$ cat src/rtl/fifo_flex.sv
// fifo_flex: single-clock synchronous FIFO for any DEPTH >= 2.
// Provides registered-read or first-word-fall-through output, almost-full and
// almost-empty thresholds, an occupancy count, a synchronous flush, and sticky
// overflow/underflow error flags.
module fifo_flex #(
    parameter int WIDTH     = 32,
    parameter int DEPTH     = 8,
    parameter int FWFT      = 0,
    parameter int AFULL_TH  = 6,
    parameter int AEMPTY_TH = 2,
    localparam int W_CNT    = $clog2(DEPTH + 1),
    localparam int W_POS    = ($clog2(DEPTH) > 1) ? $clog2(DEPTH) : 1
) (
    input  logic             i_clk,
    input  logic             i_rst,
    input  logic             i_clr,
    input  logic             i_enq,
    input  logic [WIDTH-1:0] i_din,
    input  logic             i_deq,
    output logic [WIDTH-1:0] o_dout,
    output logic             o_dvalid,
    output logic             o_empty,
    output logic             o_full,
    output logic             o_afull,
    output logic             o_aempty,
    output logic [W_CNT-1:0] o_count,
    output logic             o_ovf,
    output logic             o_udf
);

    logic [WIDTH-1:0] r_mem [0:DEPTH-1];
    logic [W_POS-1:0] r_head;
    logic [W_POS-1:0] r_tail;
    logic [W_CNT-1:0] r_count;
    logic             r_ovf;
    logic             r_udf;

    logic             w_do_deq;
    logic             w_do_enq;
    logic [W_POS-1:0] w_head_nxt;
    logic [W_POS-1:0] w_tail_nxt;

    // Accept decisions use the flags as they stand before the edge; a full
    // FIFO still takes a write when a read frees a slot in the same cycle,
    // but an empty FIFO never bypasses a write straight to the reader.
    assign w_do_deq = i_deq & ~o_empty;
    assign w_do_enq = i_enq & (~o_full | w_do_deq);

    // Explicit wrap compare so DEPTH need not be a power of two.
    assign w_head_nxt = (r_head == W_POS'(DEPTH - 1)) ? '0 : r_head + 1'b1;
    assign w_tail_nxt = (r_tail == W_POS'(DEPTH - 1)) ? '0 : r_tail + 1'b1;

    // All status flags derive from the registered occupancy only.
    assign o_empty  = (r_count == '0);
    assign o_full   = (r_count == W_CNT'(DEPTH));
    assign o_afull  = (r_count >= W_CNT'(AFULL_TH));
    assign o_aempty = (r_count <= W_CNT'(AEMPTY_TH));
    assign o_count  = r_count;
    assign o_ovf    = r_ovf;
    assign o_udf    = r_udf;

    // Storage array; not reset, and a flush blocks the write.
    always_ff @(posedge i_clk) begin
        if (!i_clr && w_do_enq)
            r_mem[r_tail] <= i_din;
    end

    // Pointers, occupancy and sticky error flags; flush outranks ENQ/DEQ.
    always_ff @(posedge i_clk or posedge i_rst) begin
        if (i_rst) begin
            r_head  <= '0;
            r_tail  <= '0;
            r_count <= '0;
            r_ovf   <= 1'b0;
            r_udf   <= 1'b0;
        end else if (i_clr) begin
            r_head  <= '0;
            r_tail  <= '0;
            r_count <= '0;
            r_ovf   <= 1'b0;
            r_udf   <= 1'b0;
        end else begin
            if (w_do_deq) r_head <= w_head_nxt;
            if (w_do_enq) r_tail <= w_tail_nxt;
            if (w_do_enq && !w_do_deq)
                r_count <= r_count + 1'b1;
            else if (w_do_deq && !w_do_enq)
                r_count <= r_count - 1'b1;
            if (i_enq && !w_do_enq) r_ovf <= 1'b1;
            if (i_deq && !w_do_deq) r_udf <= 1'b1;
        end
    end

    generate
        if (FWFT != 0) begin : g_fwft
            // Head word is always presented; a pop reveals the next word.
            assign o_dout   = r_mem[r_head];
            assign o_dvalid = ~o_empty;
        end else begin : g_reg
            logic [WIDTH-1:0] r_dout;
            logic             r_dvalid;

            // Registered read: word lands one cycle after the accepted DEQ,
            // and DOUT holds its value between reads.
            always_ff @(posedge i_clk or posedge i_rst) begin
                if (i_rst) begin
                    r_dout   <= '0;
                    r_dvalid <= 1'b0;
                end else if (i_clr) begin
                    r_dout   <= '0;
                    r_dvalid <= 1'b0;
                end else begin
                    r_dvalid <= w_do_deq;
                    if (w_do_deq)
                        r_dout <= r_mem[r_head];
                end
            end

            assign o_dout   = r_dout;
            assign o_dvalid = r_dvalid;
        end
    endgenerate

endmodule

$ cat config.mk
export PLATFORM = asap7
export DESIGN_NAME = fifo_flex
export DESIGN_NICKNAME = d
export VERILOG_FILES = /design/src/rtl/fifo_flex.sv
export SDC_FILE = /design/constraint.sdc
export NUM_CORES = 1
export LEC_CHECK = 0
export BUFFER_PORTS_ARGS = -buffer_cell BUFx2_ASAP7_75t_R
export CAP_MARGIN = 15
export CORE_MARGIN = 1
export CORE_UTILIZATION = 55
export CORNER = WC
export CTS_CLUSTER_SIZE = 10
export DETAILED_ROUTE_END_ITERATION = 6
export PLACE_DENSITY = 0.82
export SYNTH_ARGS = -nofsm -noshare
export SYNTH_HDL_FRONTEND = slang
export SYNTH_SLANG_ARGS = --single-unit
$ cat constraint.sdc
# times in ps, capacitances in fF
create_clock -name i_clk -period 380 [get_ports i_clk]
set_input_delay 57 -clock i_clk [delete_from_list [all_inputs] [get_ports i_clk]]
set_output_delay 57 -clock i_clk [all_outputs]
set_load 2 [all_outputs]
======== After elaboration in Yosys (flattened, before gate mapping) ========
Memories as Yosys holds them, arrays and structs flattened.
Cells that the tools add are included.
storage, ports and cells
  memory bits (writable) .................. 256
  memories ................................ 1
  bits in latches ......................... 0
  output and inout bits ................... 43
  memory bits (read-only) ................. 0
  flip-flop bits (word level) ............. 45
cells by class
  shift operators ......................... 0
  add/subtract/negate cells ............... 4
  mux-type cells .......................... 18
  div/mod/pow operators ................... 0
  order comparisons ....................... 2
  reductions and logical operators ........ 14
  multiply operators ...................... 0
  bitwise operators ....................... 5
  equal/unequal tests ..................... 3
memory list
  memory  depth  bits a word  read ports  clocked after Yosys merged registers in  wr ports  RTL line  RTL
  r_mem   8      32           1           0                                        1         31        logic [WIDTH-1:0] r_mem [0:DEPTH-1];
operator list
  cell                 number
  $mux 32              2
  $mux 3               6
  $mux 4               3
  $reduce_bool 2->1    4
  $mux 1               7
  $add 3x1->3 const B  2
  $eq 3x3->1 const B   2
  $logic_and 1x1->1    5
  $add 4x1->4 const B  1
  $eq 4x4->1 const B   1
  $ge 4x3->1 const B   1
  $le 4x2->1 const B   1
  $logic_not 4->1      1
  $sub 4x1->4 const B  1
  $logic_not 1->1      3
  $reduce_bool 3->1    1
  $and 1x1->1          2
  $not 1->1            2
  $or 1x1->1           1

======== Logic depth before layout (Yosys ltp) ========
Gate-level depths: netlist of run 1.
  depth in word-level cells ............... 10
  mapped depth ............................ 9
  gate-level depth less buffers ........... 5

======== Least setup slack after synthesis of run 1 ========
Ideal clock, no wire load.
  path kind ............................... reg2reg
  start point ............................. register r_count[1], in the netlist o_count[1]
  end point ............................... memory r_mem[1][24]
  slack ................................... -53.9 ps
  library setup time ...................... 28.2 ps
  stages on the path, launching flop included .. 7
  period minus slack after synthesis ...... 433.9 ps
  arrival time ............................ 405.7 ps
  buffers on the path ..................... 2
  cell sequence ........................... DFFASRHQNx1 -> NAND3x2 -> OA211x2 -> AND4x2 -> BUFx12f -> BUFx3 -> OA21x2
between the ends
  longest elaborated chain between the ends .. 8
  elaborated cells on any way between the ends .. 10
  classes of those cells .................. eq/ne (1); mux (2); bitwise (5); reduce/logical (2)
RTL lines
  element                           RTL line  RTL
  start, declared                   34        logic [W_CNT-1:0] r_count;
  start signal, assigned            86        r_count <= r_count + 1'b1;
  start signal, assigned            88        r_count <= r_count - 1'b1;
  $logic_not 4->1                   54        assign o_empty = (r_count == '0);
  $not 1->1                         46        assign w_do_deq = i_deq & ~o_empty;
  $and 1x1->1                       46
  $or 1x1->1 (*)                    47        assign w_do_enq = i_enq & (~o_full | w_do_deq);
  $and 1x1->1 (*)                   47
  $logic_and 1x1->1 (*)             64        if (!i_clr && w_do_enq)
  $mux 1 (*)                        64
  $mux 1 (implied by the code) (*)  65        r_mem[r_tail] <= i_din;
  end, declared                     31
Every way passes the cells marked *; elsewhere a longest branch is shown, timed or not.

======== Worst setup path after layout of run 1 ========
  start point ............................. register r_count[0], in the netlist o_count[0]
  end point ............................... memory r_mem[4][3]
The elaborated chain is that of the path after synthesis.

==> impl_metrics.yaml, run 1 <==
clock_tree:
  htreeDepth: 2
  cts.sinks: 301
  clk_latency_ps: 144
  clockBufferDepth: 3
  cts_tree: "built"
  root_buffer: "BUFx4"
  clkTransAtPathRegs_ps: 23
  numCtsBuffers: 37
setup_path:
  cp_num_buf_inv: 4
  max_stage_delay_ps: 119
  cp.required_ps: 498
  worst-r2r-cell-count: 8
  cp.depth: 8
  worstPathCellList: "NAND3x2 > BUFx6f > OA211x2 > BUFx3 > AND2x6 > BUFx6f > BUFx6f > AO21x1"
  crit_type: "flop to flop"
  critPathSlowestCell: "DFFASRHQNx1"
  r2r_start: "o_count[0]$_DFFE_PP0P_"
  start_kind: "flop"
  setup.worst_path.end_class: "flop"
  path_delay_family: "buffers and inverters"
  worstPathArrival_ps: 598
  r2r-end: "r_mem[4][3]$_DFFE_PP_"
  path_common_cell: "BUFx6f"
  critical_path.max_fanout: 9
  r2r_slack_ps: -99
detailed_routing:
  post_drt_wl_per_cell_um: 2.720
  drt-total-wl_um: 5449
  drc: 0
  drt_pass1_iterations: 6
  ant_nets: 0
  viasPerCell: 7.783
  dr_total_vias: 15590
  drt_iter0_drc: 442
timing:
  max_slew_margin_pct: 31.71
  skew_ps: 13.25
  period_share_pct: 126.1
  holdWs_ps: 11.26
  setup_violations: 305
  tns_ps: -21768
  fin_crit_ps: 479.1
  layout_setup_ws_ps: -99.13
  tightest_slew_ps: 218.5
  fmax_mhz: 2087
  rsz0062_at_grt: "true"
  hold_viol: 0
  finalMaxSlewViolations: 0
synth:
  yosysSeqAreaShare_pct: 46.30
  syn_avg_cell_area_um2: 0.1306
  synth-seq-cells: 301
  ys_warn_count: 1
  ys_types: 32
  syn_inst: 1517
  syn_area_um2: 198.1
worst_hold_path:
  min_path_cells: 4
  hold_start: "i_din[17]"
  min_to: "r_mem[7][17]$_DFFE_PP_"
  hold_path.class: "input pin to flop"
placement:
  pre_cts_slack_ps: -49.25
  gp_congestion: 0.5579
  numPortBuffers: 79
  dp_hpwl_um: 2673
floorplan:
  core-area_um2: 352.1
  die_width_um: 20.98
  ios: 80
  dieHeight_um: 20.98
  initial_utilization_pct: 56.25
  die_area_um2: 440.0
  rows: 69
final_layout:
  drive_gt1_share_pct: 46.11
  final_core_util_pct: 74.72
  antennaDiodeCount: 0
  layout_common_cells: "256 x DFFHQNx1, 253 x AO21x1, 237 x NOR2x2, 203 x BUFx2, 170 x INVx1"
  area_growth_pct: 32.83
  layout.cells.most_common: "DFFHQNx1"
  nets: 1877
outcome:
  violations: "negative setup slack"
  outcome: "finished, violations left"
grt:
  grt_pass1_vias: 14010
  grt_max_degree: 34
  grt_pass1_wl_um: 7486
  grt_usage_pct: 13.43
  grt_overflow_total: 0
power_and_ir_drop:
  leakage_nw: 3938
  power.density_mw_per_mm2: 9582
  vdd_ir_drop_max_mv: 3.286
job:
  maxCapViolCount: 0
final cells by class:
type | instances | area (µm²)
flip-flops and latches | 301 | 91.71
tie cells | 45 | 1.968
multi-input cells | 928 | 103.7
repair buffers | 350 | 44.92
clock inverters | 1 | 0.07290
clock buffers | 63 | 8.806
fillers | 1209 | 89.01
well taps | 138 | 4.024
inverters | 177 | 7.932
flip-flops by register name, indices dropped and copies added (netlist names):
signal and count:
r_tail 3, r_head 3, o_udf 1, o_dout 32, r_mem 256, o_dvalid 1
o_count 4, o_ovf 1
synthesized netlist by cell type, drive strengths merged:
| master | n | share of area, % |
|---|---|---|
| AO21 | 259 | 11 |
| XNOR2 | 5 | 0.40 |
| AOI221 | 1 | 0.10 |
| OA21 | 4 | 0.21 |
| AOI211 | 1 | 0.088 |
| XOR2 | 1 | 0.081 |
| AND4 | 3 | 0.16 |
| NOR2 | 262 | 12 |
| DFFHQN | 256 | 38 |
| OR5 | 32 | 1.9 |
| OR2 | 3 | 0.13 |
| NAND2 | 161 | 7.1 |
| OAI21 | 2 | 0.12 |
| AND3 | 38 | 1.7 |
| NAND3 | 1 | 0.15 |
| OR4 | 3 | 0.15 |
| AOI21 | 1 | 0.059 |
| TIEHI | 1 | 0.022 |
| INV | 177 | 3.9 |
| DFFASRHQN | 45 | 8.6 |
| OA22 | 1 | 0.074 |
| BUF | 113 | 5.9 |
| OR3 | 4 | 0.18 |
| OA211 | 131 | 7.7 |
| AND2 | 12 | 0.53 |
routing by layer:
| metal | vias to the layer above | global-route usage, % | wire length, µm |
|---|---|---|---|
| M1 | 5573 | - | - |
| M2 | 8366 | 29.57 | 1607 |
| M3 | 1447 | 29.92 | 2851 |
| M4 | 197 | 2.681 | 777 |
| M5 | 4 | 2.719 | 206 |
| M6 | 2 | 0 | 2 |
| M7 | - | 0 | 4 |
cell families after synthesis:
group                     after synthesis  synth area share [%]
xor gates and xnor gates                6                0.4858
buffers and inverters                 290                 9.798
DFF                                   301                 46.30
other                                   1               0.02208
AOI/OAI and AO/OA                     400                 19.85
and+or+nand+nor                       519                 23.55
power by group:
group,switching [mW],leakage (nW),internal (mW)
combinational,0.326,2860,0.462
clock,0.261,159,0.333
sequential,0.167,919,0.967
stage by stage:
| step | total power [mW] | std cells | area (µm²) |
|---|---|---|---|
| after floorplan | 1.667 | 1561 | 214.5 |
| after global placement | 1.760 | 1781 | 220.6 |
| after detailed placement | 1.773 | 1781 | 220.6 |
| after CTS | 2.450 | 1990 | 257.3 |
| after global routing | 2.575 | 2003 | 263.1 |
| final | 2.521 | 2003 | 263.1 |
worst max path at each step:
stage                                  end                   start  slack (ps)
floorplan           r_mem[1][10]$_DFFE_PP_  o_count[1]$_DFFE_PP0P_         -43
global placement    r_mem[0][17]$_DFFE_PP_  o_count[2]$_DFFE_PP0P_         -45
detailed placement  r_mem[0][15]$_DFFE_PP_  o_count[2]$_DFFE_PP0P_         -49
CTS                                o_empty  o_count[2]$_DFFE_PP0P_         -77
global route         r_mem[4][3]$_DFFE_PP_  o_count[0]$_DFFE_PP0P_        -102
finish               r_mem[4][3]$_DFFE_PP_  o_count[0]$_DFFE_PP0P_         -99
what timing repair did:
action,CTS,global route
pin swaps,15,15
cloned,37,5
gates resized for setup,300,96
hold buffers,78,0
setup buffers,30,10
setup endpoints to repair,301,307
hold endpoints to repair,276,0
worst min-delay path, stage by stage:
cell,delay (ps)
BUFx2,23
BUFx2,27
BUFx2,30
AO21x1,33
Note: power is estimated with default switching activity, not from simulation.
==> run 2: changes to the inputs <==
CELL_PAD_IN_SITES_DETAIL_PLACEMENT = 0   (was unset)
CELL_PAD_IN_SITES_GLOBAL_PLACEMENT = 1   (was unset)
CORE_UTILIZATION = 44   (was 55)
PLACE_DENSITY = 0.81   (was 0.82)
==> run 2 against run 1 <==
  * The run still ends with negative setup slack unresolved
  * Die area is 22% higher
  * Register-to-register slack improved by 11 ps
  * Clock power about the same
  * Worst setup slack better by 11 ps
  * Utilization down 13 points
  * Sequential power about the same
  * Hold slack got worse by 1.1 ps
  * Fmax grew 2.4%
  * Critical path type unchanged
  * Highest routed layer is now M5
==> impl_metrics.yaml, run 2 (synthesis gave the netlist of run 1 again) <==
timing:
  period_share_pct: 123.2
  setup_violations: 305
  max_slew_margin_pct: 26.45
  fmax_mhz: 2136
  fin_crit_ps: 468.1
  layout_setup_ws_ps: -88.10
  tightest_slew_ps: 235.3
  skew_ps: 10.02
  rsz0062_at_grt: "true"
  finalMaxSlewViolations: 0
  hold_viol: 0
floorplan:
  dieHeight_um: 23.22
  ios: 80
  core-area_um2: 445.8
  initial_utilization_pct: 44.43
  rows: 78
  die_width_um: 23.22
  die_area_um2: 539.0
power_and_ir_drop:
  power.density_mw_per_mm2: 9304
  switching_share_pct: 28.91
  power_frac_seq_pct: 44.1
  pwr-share-clk_pct: 23.3
  intPower_mw: 1.809
  total_power_mw: 2.551
  power_frac_comb_pct: 32.6
  vdd_ir_drop_max_mv: 5.275
  leakage_nw: 4299
  switchingPower_mw: 0.7374
setup_path:
  r2r_start: "o_count[1]$_DFFE_PP0P_"
  r2r_slack_ps: -88
  worstPathArrival_ps: 600
  start_kind: "flop"
  worst-r2r-cell-count: 9
  critical_path.max_fanout: 8
  setup.worst_path.end_class: "flop"
  cp.required_ps: 512
  crit_type: "flop to flop"
  r2r-end: "r_mem[7][15]$_DFFE_PP_"
clock_tree:
  htreeDepth: 2
  cts.sinks: 301
  clk_latency_ps: 145
  clkTransAtPathRegs_ps: 23
  cts_tree: "built"
  root_buffer: "BUFx4"
  clockBufferDepth: 3
  numCtsBuffers: 39
placement:
  gp_congestion: 0.5600
  dpl.cell_count: 1825
  numPortBuffers: 79
  dp_hpwl_um: 2837
outcome:
  violations: "negative setup slack"
  outcome: "finished, violations left"
detailed_routing:
  dr_total_vias: 14560
  viasPerCell: 6.990
  drt_pass1_iterations: 4
  drc: 0
  post_drt_wl_per_cell_um: 2.249
  ant_nets: 0
  drt_iter0_drc: 352
  drt-total-wl_um: 4684
final_layout:
  fin_cells: 2083
  layout_common_cells: "256 x DFFHQNx1, 253 x AO21x1, 252 x NOR2x2, 221 x BUFx2, 169 x INVx1"
  seq_area_um2: 91.71
  top_register: "r_mem"
  drive_gt1_share_pct: 48.88
  fillCellCount: 2060
  nets: 1935
  layout.cells.most_common: "DFFHQNx1"
  multi_input_area_um2: 104.4
  area_growth_pct: 38.41
  antennaDiodeCount: 0
  largest_reg_flops: 256
worst_hold_path:
  min_to: "o_count[3]$_DFFE_PP0P_"
  hold_start: "i_enq"
  hold_path.class: "input pin to flop"
  min_path_cells: 5
grt:
  grt_usage_pct: 10.51
  grt_pass1_vias: 13420
  grt_pass1_wl_um: 7158
  grt_overflow_total: 0
  grt_max_degree: 34
job:
  maxCapViolCount: 0
==> run 2: critical path, cell delays in order, from the launching register on <==
cell and delay (ps):
DFFASRHQNx1 120, NAND3x2 40, BUFx3 34, OA211x2 46, BUFx6f 31, AND3x4 47
BUFx12f 35, BUFx12f 39, NOR2x2 15, AO21x1 35
==> run 2: final cells by class <==
cell class,instances,share of cell area [%]
tie cells,45,0.7180
repair buffers,407,19.82
clock inverters,1,0.02659
flip-flops and latches,301,33.45
clock buffers,69,3.308
well taps,156,1.659
multi-input cells,926,38.08
inverters,177,2.909
repair inverters,1,0.03191
==> run 2: worst max-delay path by stage <==
stage                      startpoint                     end  slack, ps
2_1_floorplan  o_count[1]$_DFFE_PP0P_  r_mem[1][10]$_DFFE_PP_        -43
3_3_place_gp   o_count[2]$_DFFE_PP0P_  r_mem[1][24]$_DFFE_PP_        -42
3_5_place_dp   o_count[2]$_DFFE_PP0P_  r_mem[1][24]$_DFFE_PP_        -49
4_1_cts        o_count[1]$_DFFE_PP0P_                 o_afull        -88
5_1_grt        o_count[1]$_DFFE_PP0P_                 o_afull       -104
6_report       o_count[1]$_DFFE_PP0P_  r_mem[7][15]$_DFFE_PP_        -88
==> run 2: routing by layer <==
| metal | part of all wire (%) | vias up | wire (µm) | track usage (%) |
|---|---|---|---|---|
| M7 | 0 | - | 0 | 0 |
| M6 | 0 | 0 | 0 | 0 |
| M5 | 2.7 | 0 | 125 | 2.176 |
| M4 | 8.6 | 108 | 403 | 2.234 |
| M3 | 50 | 693 | 2361 | 22.08 |
| M2 | 38 | 8070 | 1794 | 24.56 |
| M1 | - | 5690 | - | - |
==> run 2: repair_timing <==
action | CTS | global route
setup buffers | 43 | 39
pin swaps | 20 | 19
cloned | 35 | 2
endpoints found under the hold margin | 279 | 0
hold buffers | 76 | 0
endpoints found under the setup margin | 302 | 334
gates resized for setup | 400 | 63
==> run 2: power by group through the flow <==
stage	sequential, mW	combinational [mW]	clock [mW]
6_report	1.13	0.832	0.593
5_1_grt	1.14	0.869	0.626
4_1_cts	1.13	0.778	0.598
3_5_place_dp	1.14	0.646	0
3_3_place_gp	1.13	0.640	0
2_1_floorplan	1.12	0.547	0
==> run 2: per-stage QoR <==
| step | setup WS [ps] | util, % | hold slack [ps] | instance area (µm²) | TNS [ps] |
|---|---|---|---|---|---|
| floorplan | -43.46 | - | 55.90 | 214.5 | -10157 |
| global placement | -41.63 | 50.36 | 85.61 | 224.5 | -7828 |
| detailed placement | -49.02 | 50.36 | 85.68 | 224.5 | -8932 |
| CTS | -87.99 | 60.34 | 1.830 | 269.0 | -17974 |
| global route | -104.4 | 61.50 | -0.01464 | 274.1 | -22295 |
| finish | -88.10 | 61.50 | 10.20 | 274.1 | -19684 |
